--- src/rtl/id_ex_hazard_reg.sv ---
// D->E pipeline register with hazard/stall generation for a 5-stage MIPS core.
// Compares the D-stage Tuse against the E/M-stage Tnew, and tracks the multi-cycle
// mult/div unit so that HI/LO users wait while it is busy. Stalls and flushes
// insert bubbles (all-zero E state, i.e. sll $0,$0,0) into E.
module id_ex_hazard_reg #(
  parameter int unsigned MultCycles = 5,
  parameter int unsigned DivCycles  = 10
) (
  input  logic        clk_i,
  input  logic        rst_ni,
  input  logic        flush_e_i,
  // D-stage instruction and operands
  input  logic [31:0] instr_d_i,
  input  logic [31:0] pc8_d_i,
  input  logic [31:0] rs_data_d_i,
  input  logic [31:0] rt_data_d_i,
  input  logic [4:0]  a1_d_i,
  input  logic [4:0]  a2_d_i,
  input  logic [4:0]  a3_d_i,
  input  logic        regwrite_d_i,
  input  logic [1:0]  tnew_d_i,
  input  logic [1:0]  tuse_rs_d_i,
  input  logic [1:0]  tuse_rt_d_i,
  input  logic        md_start_d_i,
  input  logic        md_div_d_i,
  input  logic        md_use_d_i,
  // M-stage producer information
  input  logic [4:0]  a3_m_i,
  input  logic        regwrite_m_i,
  input  logic [1:0]  tnew_m_i,
  // Hazard outputs
  output logic        stall_o,
  output logic        md_busy_o,
  // E-stage copies
  output logic [31:0] instr_e_o,
  output logic [31:0] pc8_e_o,
  output logic [31:0] rs_data_e_o,
  output logic [31:0] rt_data_e_o,
  output logic [4:0]  a1_e_o,
  output logic [4:0]  a2_e_o,
  output logic [4:0]  a3_e_o,
  output logic        regwrite_e_o,
  output logic [1:0]  tnew_e_o
);

  localparam int unsigned MaxCycles = (MultCycles > DivCycles) ? MultCycles : DivCycles;
  localparam int unsigned CntW      = $clog2(MaxCycles + 1);

  // The start cycle in E is the first busy cycle, so the counter covers the rest.
  localparam logic [CntW-1:0] MultLoad = CntW'(MultCycles - 1);
  localparam logic [CntW-1:0] DivLoad  = CntW'(DivCycles - 1);

  // E-stage state
  logic [31:0]     instr_q, instr_d;
  logic [31:0]     pc8_q, pc8_d;
  logic [31:0]     rs_data_q, rs_data_d;
  logic [31:0]     rt_data_q, rt_data_d;
  logic [4:0]      a1_q, a1_d;
  logic [4:0]      a2_q, a2_d;
  logic [4:0]      a3_q, a3_d;
  logic            regwrite_q, regwrite_d;
  logic [1:0]      tnew_q, tnew_d;
  logic            md_start_q, md_start_d;
  logic            md_div_q, md_div_d;
  logic [CntW-1:0] md_cnt_q, md_cnt_d;

  logic md_busy;
  logic stall_rs_e, stall_rs_m, stall_rt_e, stall_rt_m, stall_md;
  logic stall;
  logic bubble;

  // A read-after-write hazard exists when the source matches a live, non-$0 producer
  // whose result arrives later than the consumer needs it. Tuse=3 can never be less
  // than a 2-bit Tnew, and Tnew=0 is never greater than any Tuse.
  function automatic logic raw_hazard(input logic [4:0] src,
                                      input logic [1:0] tuse,
                                      input logic [4:0] dst,
                                      input logic       we,
                                      input logic [1:0] tnew);
    return (src == dst) && (dst != 5'd0) && we && (tuse < tnew);
  endfunction

  // Stall decision from GPR dependencies and the mult/div unit.
  always_comb begin
    md_busy    = md_start_q | (md_cnt_q != '0);
    stall_rs_e = raw_hazard(a1_d_i, tuse_rs_d_i, a3_q,   regwrite_q,   tnew_q);
    stall_rs_m = raw_hazard(a1_d_i, tuse_rs_d_i, a3_m_i, regwrite_m_i, tnew_m_i);
    stall_rt_e = raw_hazard(a2_d_i, tuse_rt_d_i, a3_q,   regwrite_q,   tnew_q);
    stall_rt_m = raw_hazard(a2_d_i, tuse_rt_d_i, a3_m_i, regwrite_m_i, tnew_m_i);
    stall_md   = md_use_d_i & md_busy;
    stall      = stall_rs_e | stall_rs_m | stall_rt_e | stall_rt_m | stall_md;
    bubble     = flush_e_i | stall;
  end

  // Next E state: bubble on flush or stall, otherwise capture the D stage.
  always_comb begin
    instr_d    = instr_d_i;
    pc8_d      = pc8_d_i;
    rs_data_d  = rs_data_d_i;
    rt_data_d  = rt_data_d_i;
    a1_d       = a1_d_i;
    a2_d       = a2_d_i;
    a3_d       = a3_d_i;
    regwrite_d = regwrite_d_i;
    tnew_d     = tnew_d_i;
    md_start_d = md_start_d_i;
    md_div_d   = md_div_d_i;
    if (bubble) begin
      instr_d    = '0;
      pc8_d      = '0;
      rs_data_d  = '0;
      rt_data_d  = '0;
      a1_d       = '0;
      a2_d       = '0;
      a3_d       = '0;
      regwrite_d = 1'b0;
      tnew_d     = '0;
      md_start_d = 1'b0;
      md_div_d   = 1'b0;
    end
  end

  // Mult/div busy counter: load on a start in E, otherwise count down to zero.
  // A flush does not touch it, so a running operation always completes.
  always_comb begin
    md_cnt_d = md_cnt_q;
    if (md_start_q) begin
      md_cnt_d = md_div_q ? DivLoad : MultLoad;
    end else if (md_cnt_q != '0) begin
      md_cnt_d = md_cnt_q - 1'b1;
    end
  end

  // E-stage register and mult/div counter state.
  always_ff @(posedge clk_i or negedge rst_ni) begin
    if (!rst_ni) begin
      instr_q    <= '0;
      pc8_q      <= '0;
      rs_data_q  <= '0;
      rt_data_q  <= '0;
      a1_q       <= '0;
      a2_q       <= '0;
      a3_q       <= '0;
      regwrite_q <= 1'b0;
      tnew_q     <= '0;
      md_start_q <= 1'b0;
      md_div_q   <= 1'b0;
      md_cnt_q   <= '0;
    end else begin
      instr_q    <= instr_d;
      pc8_q      <= pc8_d;
      rs_data_q  <= rs_data_d;
      rt_data_q  <= rt_data_d;
      a1_q       <= a1_d;
      a2_q       <= a2_d;
      a3_q       <= a3_d;
      regwrite_q <= regwrite_d;
      tnew_q     <= tnew_d;
      md_start_q <= md_start_d;
      md_div_q   <= md_div_d;
      md_cnt_q   <= md_cnt_d;
    end
  end

  // Output mapping.
  always_comb begin
    stall_o      = stall;
    md_busy_o    = md_busy;
    instr_e_o    = instr_q;
    pc8_e_o      = pc8_q;
    rs_data_e_o  = rs_data_q;
    rt_data_e_o  = rt_data_q;
    a1_e_o       = a1_q;
    a2_e_o       = a2_q;
    a3_e_o       = a3_q;
    regwrite_e_o = regwrite_q;
    tnew_e_o     = tnew_q;
  end

endmodule

--- config.mk ---
export PLATFORM = asap7
export DESIGN_NAME = id_ex_hazard_reg
export DESIGN_NICKNAME = d
export VERILOG_FILES = /design/src/rtl/id_ex_hazard_reg.sv
export SDC_FILE = /design/constraint.sdc
export NUM_CORES = 1
export LEC_CHECK = 0
export ABC_AREA = 0
export BUFFER_PORTS_ARGS = -buffer_cell BUFx2_ASAP7_75t_R
export CAP_MARGIN = 20
export CORE_ASPECT_RATIO = 1.25
export CORE_MARGIN = 1
export CORE_UTILIZATION = 45
export CORNER = BC
export CTS_BUF_LIST = BUFx16f_ASAP7_75t_R
export CTS_CLUSTER_DIAMETER = 5
export CTS_CLUSTER_SIZE = 8
export DETAILED_ROUTE_END_ITERATION = 7
export MAX_ROUTING_LAYER = M5
export PLACE_DENSITY_LB_ADDON = 0.15
export SYNTH_ARGS = -nofsm -noshare
export SYNTH_HDL_FRONTEND = slang
export SYNTH_SLANG_ARGS = --single-unit
--- constraint.sdc ---
# times in ps, capacitances in fF
create_clock -name clk_i -period 400 [get_ports clk_i]
set_input_delay 80 -clock clk_i [delete_from_list [all_inputs] [get_ports clk_i]]
set_output_delay 80 -clock clk_i [all_outputs]
set_load 1 [all_outputs]
==> summary.md, run 1 <==
| Metric | Value |
|---|---|
| Status | finished, violations left |
| Failing checks | slew limit |
| Register Area | 57.62 sq um |
| Pwr/cell area | 12720 nW/um^2 |
| DRT iter0 DRCs | 212 |
| Routed WL | 2237 um |
| Crit path buf inv count | 2 |
| Most frequent cell after synthesis | INVx1 |
| FP Rows | 58 |
| Vias per cell | 5.985 |
| Clock Latency Late Sink | 47 ps |
| Area occupied by multi-input gates | 22.48 sq um |
| Inserted Clock Buffers | 17 |
| Largest family of logic cells by synthesized area | simple AND/OR/NAND/NOR gates |
| Peak Freq | 3.079 GHz |
| Final min period | 324.8 ps |
| Fin. Hold Viols | 0 |
| Die Ht | 17.95 um |
| Crit Path Class | primary input to flop |
| R2R cell count | 6 |
| Die width | 14.76 um |
| Synth area leader | DFFASRHQNx1 |
| Sequential area share after synthesis | 0.6293 |
| Netlist cell types | 27 |
| Die Area | 264.9 sq um |
| Post-cts gate resize count | 0 |
| Max_cap viols | 0 |
| I/O Buffers | 311 |
| Worst slew pin tran | 352.2 ps |
| Max clock buf depth | 2 |
| Mapped Cells | 565 |
| Ant diodes | 0 |
| CTS sink cnt | 152 |
| Hold_buf cts | 0 |
| Final setup vio count | 0 |
| Switching power | 508.1 uW |
| Arrival @ worst endpoint | 353 ps |
| HPWL after DPL | 1656 um |
| YS warnings | 1 |
| Root buf cell | BUFx16f |
| Compound-Gate Fraction of Synth Area | 0.02086 |
| Critical path's top delay family | simple AND/OR/NAND/NOR gates |
| Antenna Nets Post-Route | 0 |
| Nets | 1168 |
| WL per Instance | 1.974 um |
| Worst Hold Launch | instr_d_i[16] |
| Post-synthesis adder-cell area fraction | 0.001433 |
| Io pins | 312 |
| Tot GR Track Use | 0.1341 |
| Final Max Tran Viols | 52 |
| Setup crit start kind | primary input |
| Setup TNS | 0 ps |
| Layout area overhead | 39.43% |
| Top FF cell, synth | DFFASRHQNx1 |
| Capture point of the worst reg-to-reg path | instr_e_o[4] |
| Hold path depth | 2 |
| Crit share post-route | 0.8119 |
| Mapped Avg Cell Area | 0.1621 sq um |
| Layout fillers | 1120 |
| Post-synth top area share | 0.6293 |
| Relative slew slack | -0.1007 |
| Core box area | 198.7 sq um |
| Mapped cell area | 91.56 sq um |
| Initial Utilization | 0.4607 |
| Crit path from | a3_m_i[1] |
| Detailed Routing Iterations Pass 1 | 4 |
| Via Count | 6781 |
| Simple-Gate Fraction of Synth Area | 0.1882 |
| CP max stage cell | AND4x1 |
| Yosys reg bits | 152 |
| Area share of xor/xnor cells in the synthesized design | 0.03503 |
| CP max FO | 148 |
| # DRC | 0 |
| Final Skew | 4.871 ps |
| Placer congestion estimate | 0.6272 |
| Hold WS | 39.84 ps |
| Sw frac | 0.3128 |
| CP most frequent cell | AND4x1 |
| WP data required | 428 ps |
| TritonCTS clock tree | done |
| Setup crit end kind | flop |
| RR Startpoint | a3_e_o[0] |
| Share of cells above drive strength 1 | 0.3795 |
| RSZ-0062 raised after global routing | false |
| Setup bufs post-CTS | 0 |
| Maximum vdd drop | 4497 uV |
| Clock-pin slew on the worst setup and hold paths | 13 ps |
| Number of global-route vias before repair | 6645 |
| First-pass GRT wire length | 3376 um |
| Ys async rst share | 1.000 |
| Synth cell count leaders | INVx1 (153), AND4x1 (152), DFFASRHQNx1 (152) |
| P_leak | 0.05743 uW |
| Max incr delay on CP | 46 ps |
| Stages on the worst setup path | 7 |
| Hold Path Class | primary input to flop |
| Logic gate share of total power | 0.249 |
| Seq pwr share | 0.333 |
| H-tree Lvls | 4 |
| Largest net degree at the start of global routing | 149 |
| Clk pwr share | 0.419 |
| Cell breakdown of the critical path | BUFx2 -> XNOR2x2 -> AND2x2 -> AND4x1 -> OAI21x1 -> BUFx6f -> AND4x1 |
| FF-to-FF setup slack | 118 ps |
| GR Overflow Total | 0 |
| WHS Endpoint | instr_e_o[16] |
| Synth top area cells | DFFASRHQNx1 (63%), AND4x1 (17%), INVx1 (7.3%), BUFx2 (2.9%), BUFx6f (2.1%) |
| Power Internal | 1116 uW |
state kept, by name, summed over array words and instances, names as in the netlist:
signal and count:
instr_e_o 32, tnew_e_o 2, a2_e_o 5, regwrite_e_o 1, a1_e_o 5, pc8_e_o 32
rs_data_e_o 32, md_cnt_q 4, md_start_q 1, rt_data_e_o 32, md_div_q 1, a3_e_o 5
logic make-up after synthesis:
group / count (synthesis)
buffers and inverters: 205
and+or+nand+nor: 170
DFF: 152
xor gates and xnor gates: 20
AOI/OAI and AO/OA: 16
adders and majority gates: 1
other: 1
stage by stage:
stage,area [sq um],utilization,instances,total power [uW],setup slack [ps]
after detailed placement,120.5,0.6065,1101,952.3,112.6
final,127.7,0.6424,1133,1624,75.25
after global routing,127.7,0.6424,1133,1670,98.64
after CTS,127.7,0.6424,1133,1630,103.2
after global placement,120.5,0.6065,1101,949.1,112.1
after floorplan,98.17,-,716,832.8,117.9
power by group through the flow:
stage / Combinational (uW) / Clock, uW / Sequential, uW
2_1_floorplan: 291 / 0 / 542
3_3_place_gp: 401 / 0 / 548
3_5_place_dp: 403 / 0 / 549
4_1_cts: 404 / 685 / 542
5_1_grt: 424 / 703 / 544
6_report: 404 / 680 / 541
layer usage:
layer,up-vias,track usage,routed length (um)
M7,-,-,0
M6,0,-,0
M5,0,0.06841,248
M4,196,0.06393,322
M3,504,0.2020,1044
M2,3513,0.1766,621
M1,2568,-,-
layout make-up:
cell class / count / area share
sequential: 152 / 0.4513
clock buffer: 17 / 0.04271
multi-input combinational: 207 / 0.1761
tap: 116 / 0.02650
clock inverter: 15 / 0.01313
inverter: 155 / 0.05356
tie: 152 / 0.05208
timing repair buffer: 319 / 0.1846
placed cells by master (no fill, tap or decap), types with 3 or more instances in the layout:
cell,count
INVx2,3
AND3x1,3
BUFx6f,3
BUFx2,310
XNOR2x2,10
XOR2x2,10
INVx3,4
OA21x2,6
AO22x1,3
DFFASRHQNx1,152
INVx1,154
INVx4,5
AND2x2,4
TIEHIx1,152
BUFx16f,17
BUFx3,6
AND4x1,152
worst max-delay path by stage:
stage / end
2_1_floorplan: stall_o
3_3_place_gp: instr_e_o[11]
3_5_place_dp: rs_data_e_o[25]
4_1_cts: stall_o
5_1_grt: stall_o
6_report: tnew_e_o[0]
(Power assumes the default switching activity.)
==> inputs of run 2 (changes only) <==
==> constraint.sdc (replaced) <==
# times in ps, capacitances in fF
create_clock -name clk_i -period 320 [get_ports clk_i]
set_input_delay 64 -clock clk_i [delete_from_list [all_inputs] [get_ports clk_i]]
set_output_delay 64 -clock clk_i [all_outputs]
set_load 1 [all_outputs]
==> summary.md, run 2 (synthesis gave the netlist of run 1 again) <==
| Metric | Value |
|---|---|
| Via Count | 6843 |
| Final setup vio count | 0 |
| GR Overflow Total | 0 |
| Io pins | 312 |
| Max clock buf depth | 2 |
| Die Ht | 17.95 um |
| CTS sink cnt | 152 |
| Commonest non-fill, non-tap cell in the layout | BUFx2 |
| Nets | 1172 |
| WP data required | 256 ps |
| Maximum vdd drop | 6110 uV |
| Core box area | 198.7 sq um |
| Worst slew pin tran | 176.5 ps |
| Commonest non-fill, non-tap cells in the layout | BUFx2 (310), INVx1 (153), AND4x1 (152), DFFASRHQNx1 (152), TIEHIx1 (152) |
| First-pass GRT wire length | 3436 um |
| Status | complete, no violations |
| Number of global-route vias before repair | 6737 |
| Setup bufs post-CTS | 0 |
| HPWL after DPL | 1665 um |
| Tot GR Track Use | 0.1364 |
| Core Util, Final | 0.6475 |
| Relative slew slack | 0.4485 |
| Final setup margin | 35.59 ps |
| Ant diodes | 0 |
| TritonCTS clock tree | done |
| P_leak | 0.05910 uW |
| Hold Path Class | primary input to async pin |
| Post-cts gate resize count | 0 |
| Setup crit start kind | flop |
| Die width | 14.76 um |
| Pwr/cell area | 15850 nW/um^2 |
| Arrival @ worst endpoint | 220 ps |
| Die Area | 264.9 sq um |
| Crit Path Class | flop to primary output |
| CP max FO | 3 |
| WL per Instance | 1.989 um |
| Crit share post-route | 0.8888 |
| Peak Freq | 3.516 GHz |
| Inserted Clock Buffers | 17 |
| DRT iter0 DRCs | 187 |
| Max_cap viols | 0 |
| Final min period | 284.4 ps |
| FP Rows | 58 |
| Layout fillers | 1124 |
| Placer congestion estimate | 0.6306 |
| Clock-pin slew on the worst setup and hold paths | 10 ps |
| Initial Utilization | 0.4607 |
| Antenna Nets Post-Route | 0 |
| Setup TNS | 0 ps |
| Layout area overhead | 40.53% |
| Root buf cell | BUFx16f |
| Clock Latency Late Sink | 46 ps |
| Hold_buf cts | 0 |
| Routed WL | 2259 um |
| Final Max Tran Viols | 0 |
| Setup WS pre-CTS | 61.58 ps |
| Detailed Routing Iterations Pass 1 | 4 |
| Share of cells above drive strength 1 | 0.3824 |
| H-tree Lvls | 4 |
| RSZ-0062 raised after global routing | false |
| Final Skew | 4.277 ps |
| # DRC | 0 |
| Vias per cell | 6.024 |
| Setup crit end kind | primary output |
| Fin. Hold Viols | 0 |
| Largest net degree at the start of global routing | 149 |
| I/O Buffers | 311 |
==> run 2: area by class of cell <==
type / count / area, sq um / share of cell area
flip-flops and latches: 152 / 57.62 / 0.4478
clock buffers: 17 / 5.453 / 0.04238
multi-input cells: 207 / 22.48 / 0.1747
tie cells: 152 / 6.648 / 0.05167
clock inverters: 14 / 1.633 / 0.01269
repair buffers: 323 / 24.61 / 0.1913
well taps: 116 / 3.383 / 0.02629
inverters: 155 / 6.838 / 0.05314
==> run 2: critical path: stages (launching register included) <==
cell and delay (ps):
DFFASRHQNx1 52, XOR2x2 30, AND5x1 29, AO22x1 19
AOI22x1 16, NAND2x1 12, BUFx2 15
==> run 2: layer usage <==
| layer | track usage | vias to the layer above | wire length, um |
|---|---|---|---|
| M7 | - | - | 0 |
| M6 | - | 0 | 0 |
| M5 | 0.06872 | 0 | 243 |
| M4 | 0.05906 | 199 | 292 |
| M3 | 0.2005 | 483 | 1047 |
| M2 | 0.1925 | 3586 | 676 |
| M1 | - | 2575 | - |
==> run 2: worst paths after layout <==
| path | from | to | slack [ps] | cells after the start |
|---|---|---|---|---|
| worst min-delay path | rst_ni | rt_data_e_o[15] | 25 | 1 |
| worst max register to register | a3_e_o[0] | tnew_e_o[1] | 63 | 6 |
| worst max-delay path | a3_e_o[0] | stall_o | 36 | 6 |
| worst min register to register | md_div_q | md_cnt_q[0] | 43 | 1 |
| max in group asynchronous | rst_ni | rs_data_e_o[20] | 187 | 2 |
| min in group clk_i | instr_d_i[11] | instr_e_o[11] | 26 | 2 |
==> run 2: through the flow <==
step / cell area (sq um) / hold slack [ps] / instances / power, uW
6_report: 128.7 / 25.12 / 1136 / 2039
4_1_cts: 128.7 / 23.12 / 1136 / 2046
2_1_floorplan: 98.17 / 40.53 / 716 / 1041
5_1_grt: 128.7 / 22.34 / 1136 / 2102
3_3_place_gp: 121.6 / 43.33 / 1105 / 1196
3_5_place_dp: 121.6 / 42.91 / 1105 / 1199
==> run 2: power by group <==
group | switching, uW | total, uW | internal, uW
clock network | 338 | 849 | 511
registers | 44.0 | 676 | 632
logic | 255 | 514 | 259
total | 637 | 2040 | 1400
==> inputs of run 3 (changes only) <==
--- a/config.mk
+++ b/config.mk
@@ -10,7 +10,7 @@
 export CAP_MARGIN = 20
 export CORE_ASPECT_RATIO = 1.25
 export CORE_MARGIN = 1
-export CORE_UTILIZATION = 45
+export CORE_UTILIZATION = 49
 export CORNER = BC
 export CTS_BUF_LIST = BUFx16f_ASAP7_75t_R
 export CTS_CLUSTER_DIAMETER = 5
==> summary.md, run 3 (synthesis gave the netlist of run 1 again) <==
| Metric | Value |
|---|---|
| Inserted Clock Buffers | 17 |
| Pwr/cell area | 15920 nW/um^2 |
| Ant diodes | 0 |
| Routed WL | 2230 um |
| Final min period | 287.5 ps |
| Nets | 1171 |
| Logic gate share of total power | 0.252 |
| Crit path buf inv count | 1 |
| Clock-pin slew on the worst setup and hold paths | 10 ps |
| Switching power | 641.2 uW |
| Crit Path Class | flop to primary output |
| I/O Buffers | 311 |
| Grt peak-use layer | M2 |
| Initial Utilization | 0.4984 |
| Largest net degree at the start of global routing | 149 |
| Critical path's top delay family | flip-flops |
| Power Internal | 1403 uW |
| Crit path from | a3_e_o[0] |
| Worst slew pin tran | 197.3 ps |
| Io pins | 312 |
| Commonest non-fill, non-tap cells in the layout | BUFx2 (310), INVx1 (153), AND4x1 (152), DFFASRHQNx1 (152), TIEHIx1 (152) |
| Maximum vdd drop | 6450 uV |
| Setup crit end kind | primary output |
| Layout fillers | 974 |
| Share of cells above drive strength 1 | 0.3824 |
| Clk pwr share | 0.417 |
| Fin. Hold Viols | 0 |
| Setup TNS | 0 ps |
| # DRC | 0 |
| HPWL after DPL | 1654 um |
| Setup bufs post-CTS | 0 |
| Final setup margin | 32.55 ps |
| RSZ-0062 raised after global routing | false |
| RR Startpoint | a3_e_o[0] |
| GR Overflow Total | 0 |
| Hold Path Class | primary input to flop |
| Sw frac | 0.3137 |
| Seq pwr share | 0.331 |
| P_leak | 0.05852 uW |
| Detailed Routing Iterations Pass 1 | 4 |
| Crit share post-route | 0.8983 |
| M3 Use GR | 0.2079 |
| Number of global-route vias before repair | 6860 |
| Commonest non-fill, non-tap cell in the layout | BUFx2 |
| TritonCTS clock tree | done |
| First-pass GRT wire length | 3384 um |
| Max_cap viols | 0 |
| WP data required | 256 ps |
| Die Area | 245.9 sq um |
| CP max FO | 3 |
| Post-cts gate resize count | 0 |
| DRT iter0 DRCs | 159 |
| CP max stage cell | DFFASRHQNx1 |
| Relative slew slack | 0.3834 |
| H-tree Lvls | 4 |
| Root buf cell | BUFx16f |
| WL per Instance | 1.970 um |
| Antenna Nets Post-Route | 0 |
| Final Skew | 5.578 ps |
| Core box area | 183.7 sq um |
| Max incr delay on CP | 51 ps |
| Cell breakdown of the critical path | XOR2x2 -> AND5x1 -> AO22x1 -> AOI22x1 -> NAND2x1 -> BUFx2 |
| Worst Hold Launch | rs_data_d_i[30] |
| Final setup vio count | 0 |
| FP Rows | 56 |
| M4 usage | 0.06480 |
| M2 usage in global routing | 0.2106 |
| Layout area overhead | 40.18% |
| Hold_buf cts | 0 |
| Via Count | 6986 |
| Area occupied by multi-input gates | 22.48 sq um |
| Arrival @ worst endpoint | 223 ps |
| Fin cells | 1132 |
| Status | complete, no violations |
| Peak Freq | 3.479 GHz |
| CTS sink cnt | 152 |
| Die Ht | 17.28 um |
| Max clock buf depth | 2 |
| Setup WS pre-CTS | 58.04 ps |
| Die width | 14.23 um |
| Register Area | 57.62 sq um |
| Final Max Tran Viols | 0 |
| Tot GR Track Use | 0.1448 |
| DP Cell Count | 1100 |
| Vias per cell | 6.171 |
| Setup crit start kind | flop |
| Placer congestion estimate | 0.6088 |
| Clock Latency Late Sink | 47 ps |
[run 3: area by class of cell]
type	count	share of cell area
Tie cell	152	0.05180
Inverter	155	0.05328
Clock buffer	17	0.04249
Multi-Input combinational cell	207	0.1752
Clock inverter	15	0.01318
Tap cell	112	0.02545
Timing Repair Buffer	322	0.1897
Sequential cell	152	0.4489
[run 3: metal layers]
layer / share of wire / wire [um] / vias up
M5: 0.098 / 219 / 0
M4: 0.16 / 355 / 189
M2: 0.29 / 639 / 3611
M7: 0 / 0 / -
M6: 0 / 0 / 0
M1: - / - / 2574
M3: 0.46 / 1015 / 612
[run 3: power by group through the flow]
stage               sequential (uW)  combinational, uW  clock [uW]
finish                          677                515         852
global route                    681                542         881
CTS                             678                512         858
detailed placement              687                511           0
global placement                685                508           0
floorplan                       678                363           0
[run 3: per-stage QoR]
stage | hold WS (ps) | instance area, sq um | power, uW | utilization
floorplan | 40.53 | 98.17 | 1041 | -
global placement | 42.75 | 121.2 | 1194 | 0.6598
detailed placement | 44.11 | 121.2 | 1198 | 0.6598
CTS | 23.03 | 128.3 | 2048 | 0.6987
global route | 22.09 | 128.3 | 2104 | 0.6987
finish | 25.57 | 128.3 | 2044 | 0.6987
[run 3: path summary, 6_finish.rpt]
check	end	slack (ps)	cells after the start
setup / recovery	stall_o	33	6
hold / removal	rs_data_e_o[30]	26	2
setup reg to reg	rs_data_e_o[5]	35	6
hold reg to reg	md_cnt_q[0]	42	1
max in group asynchronous	rt_data_e_o[18]	192	2
min in group asynchronous	instr_e_o[0]	27	1
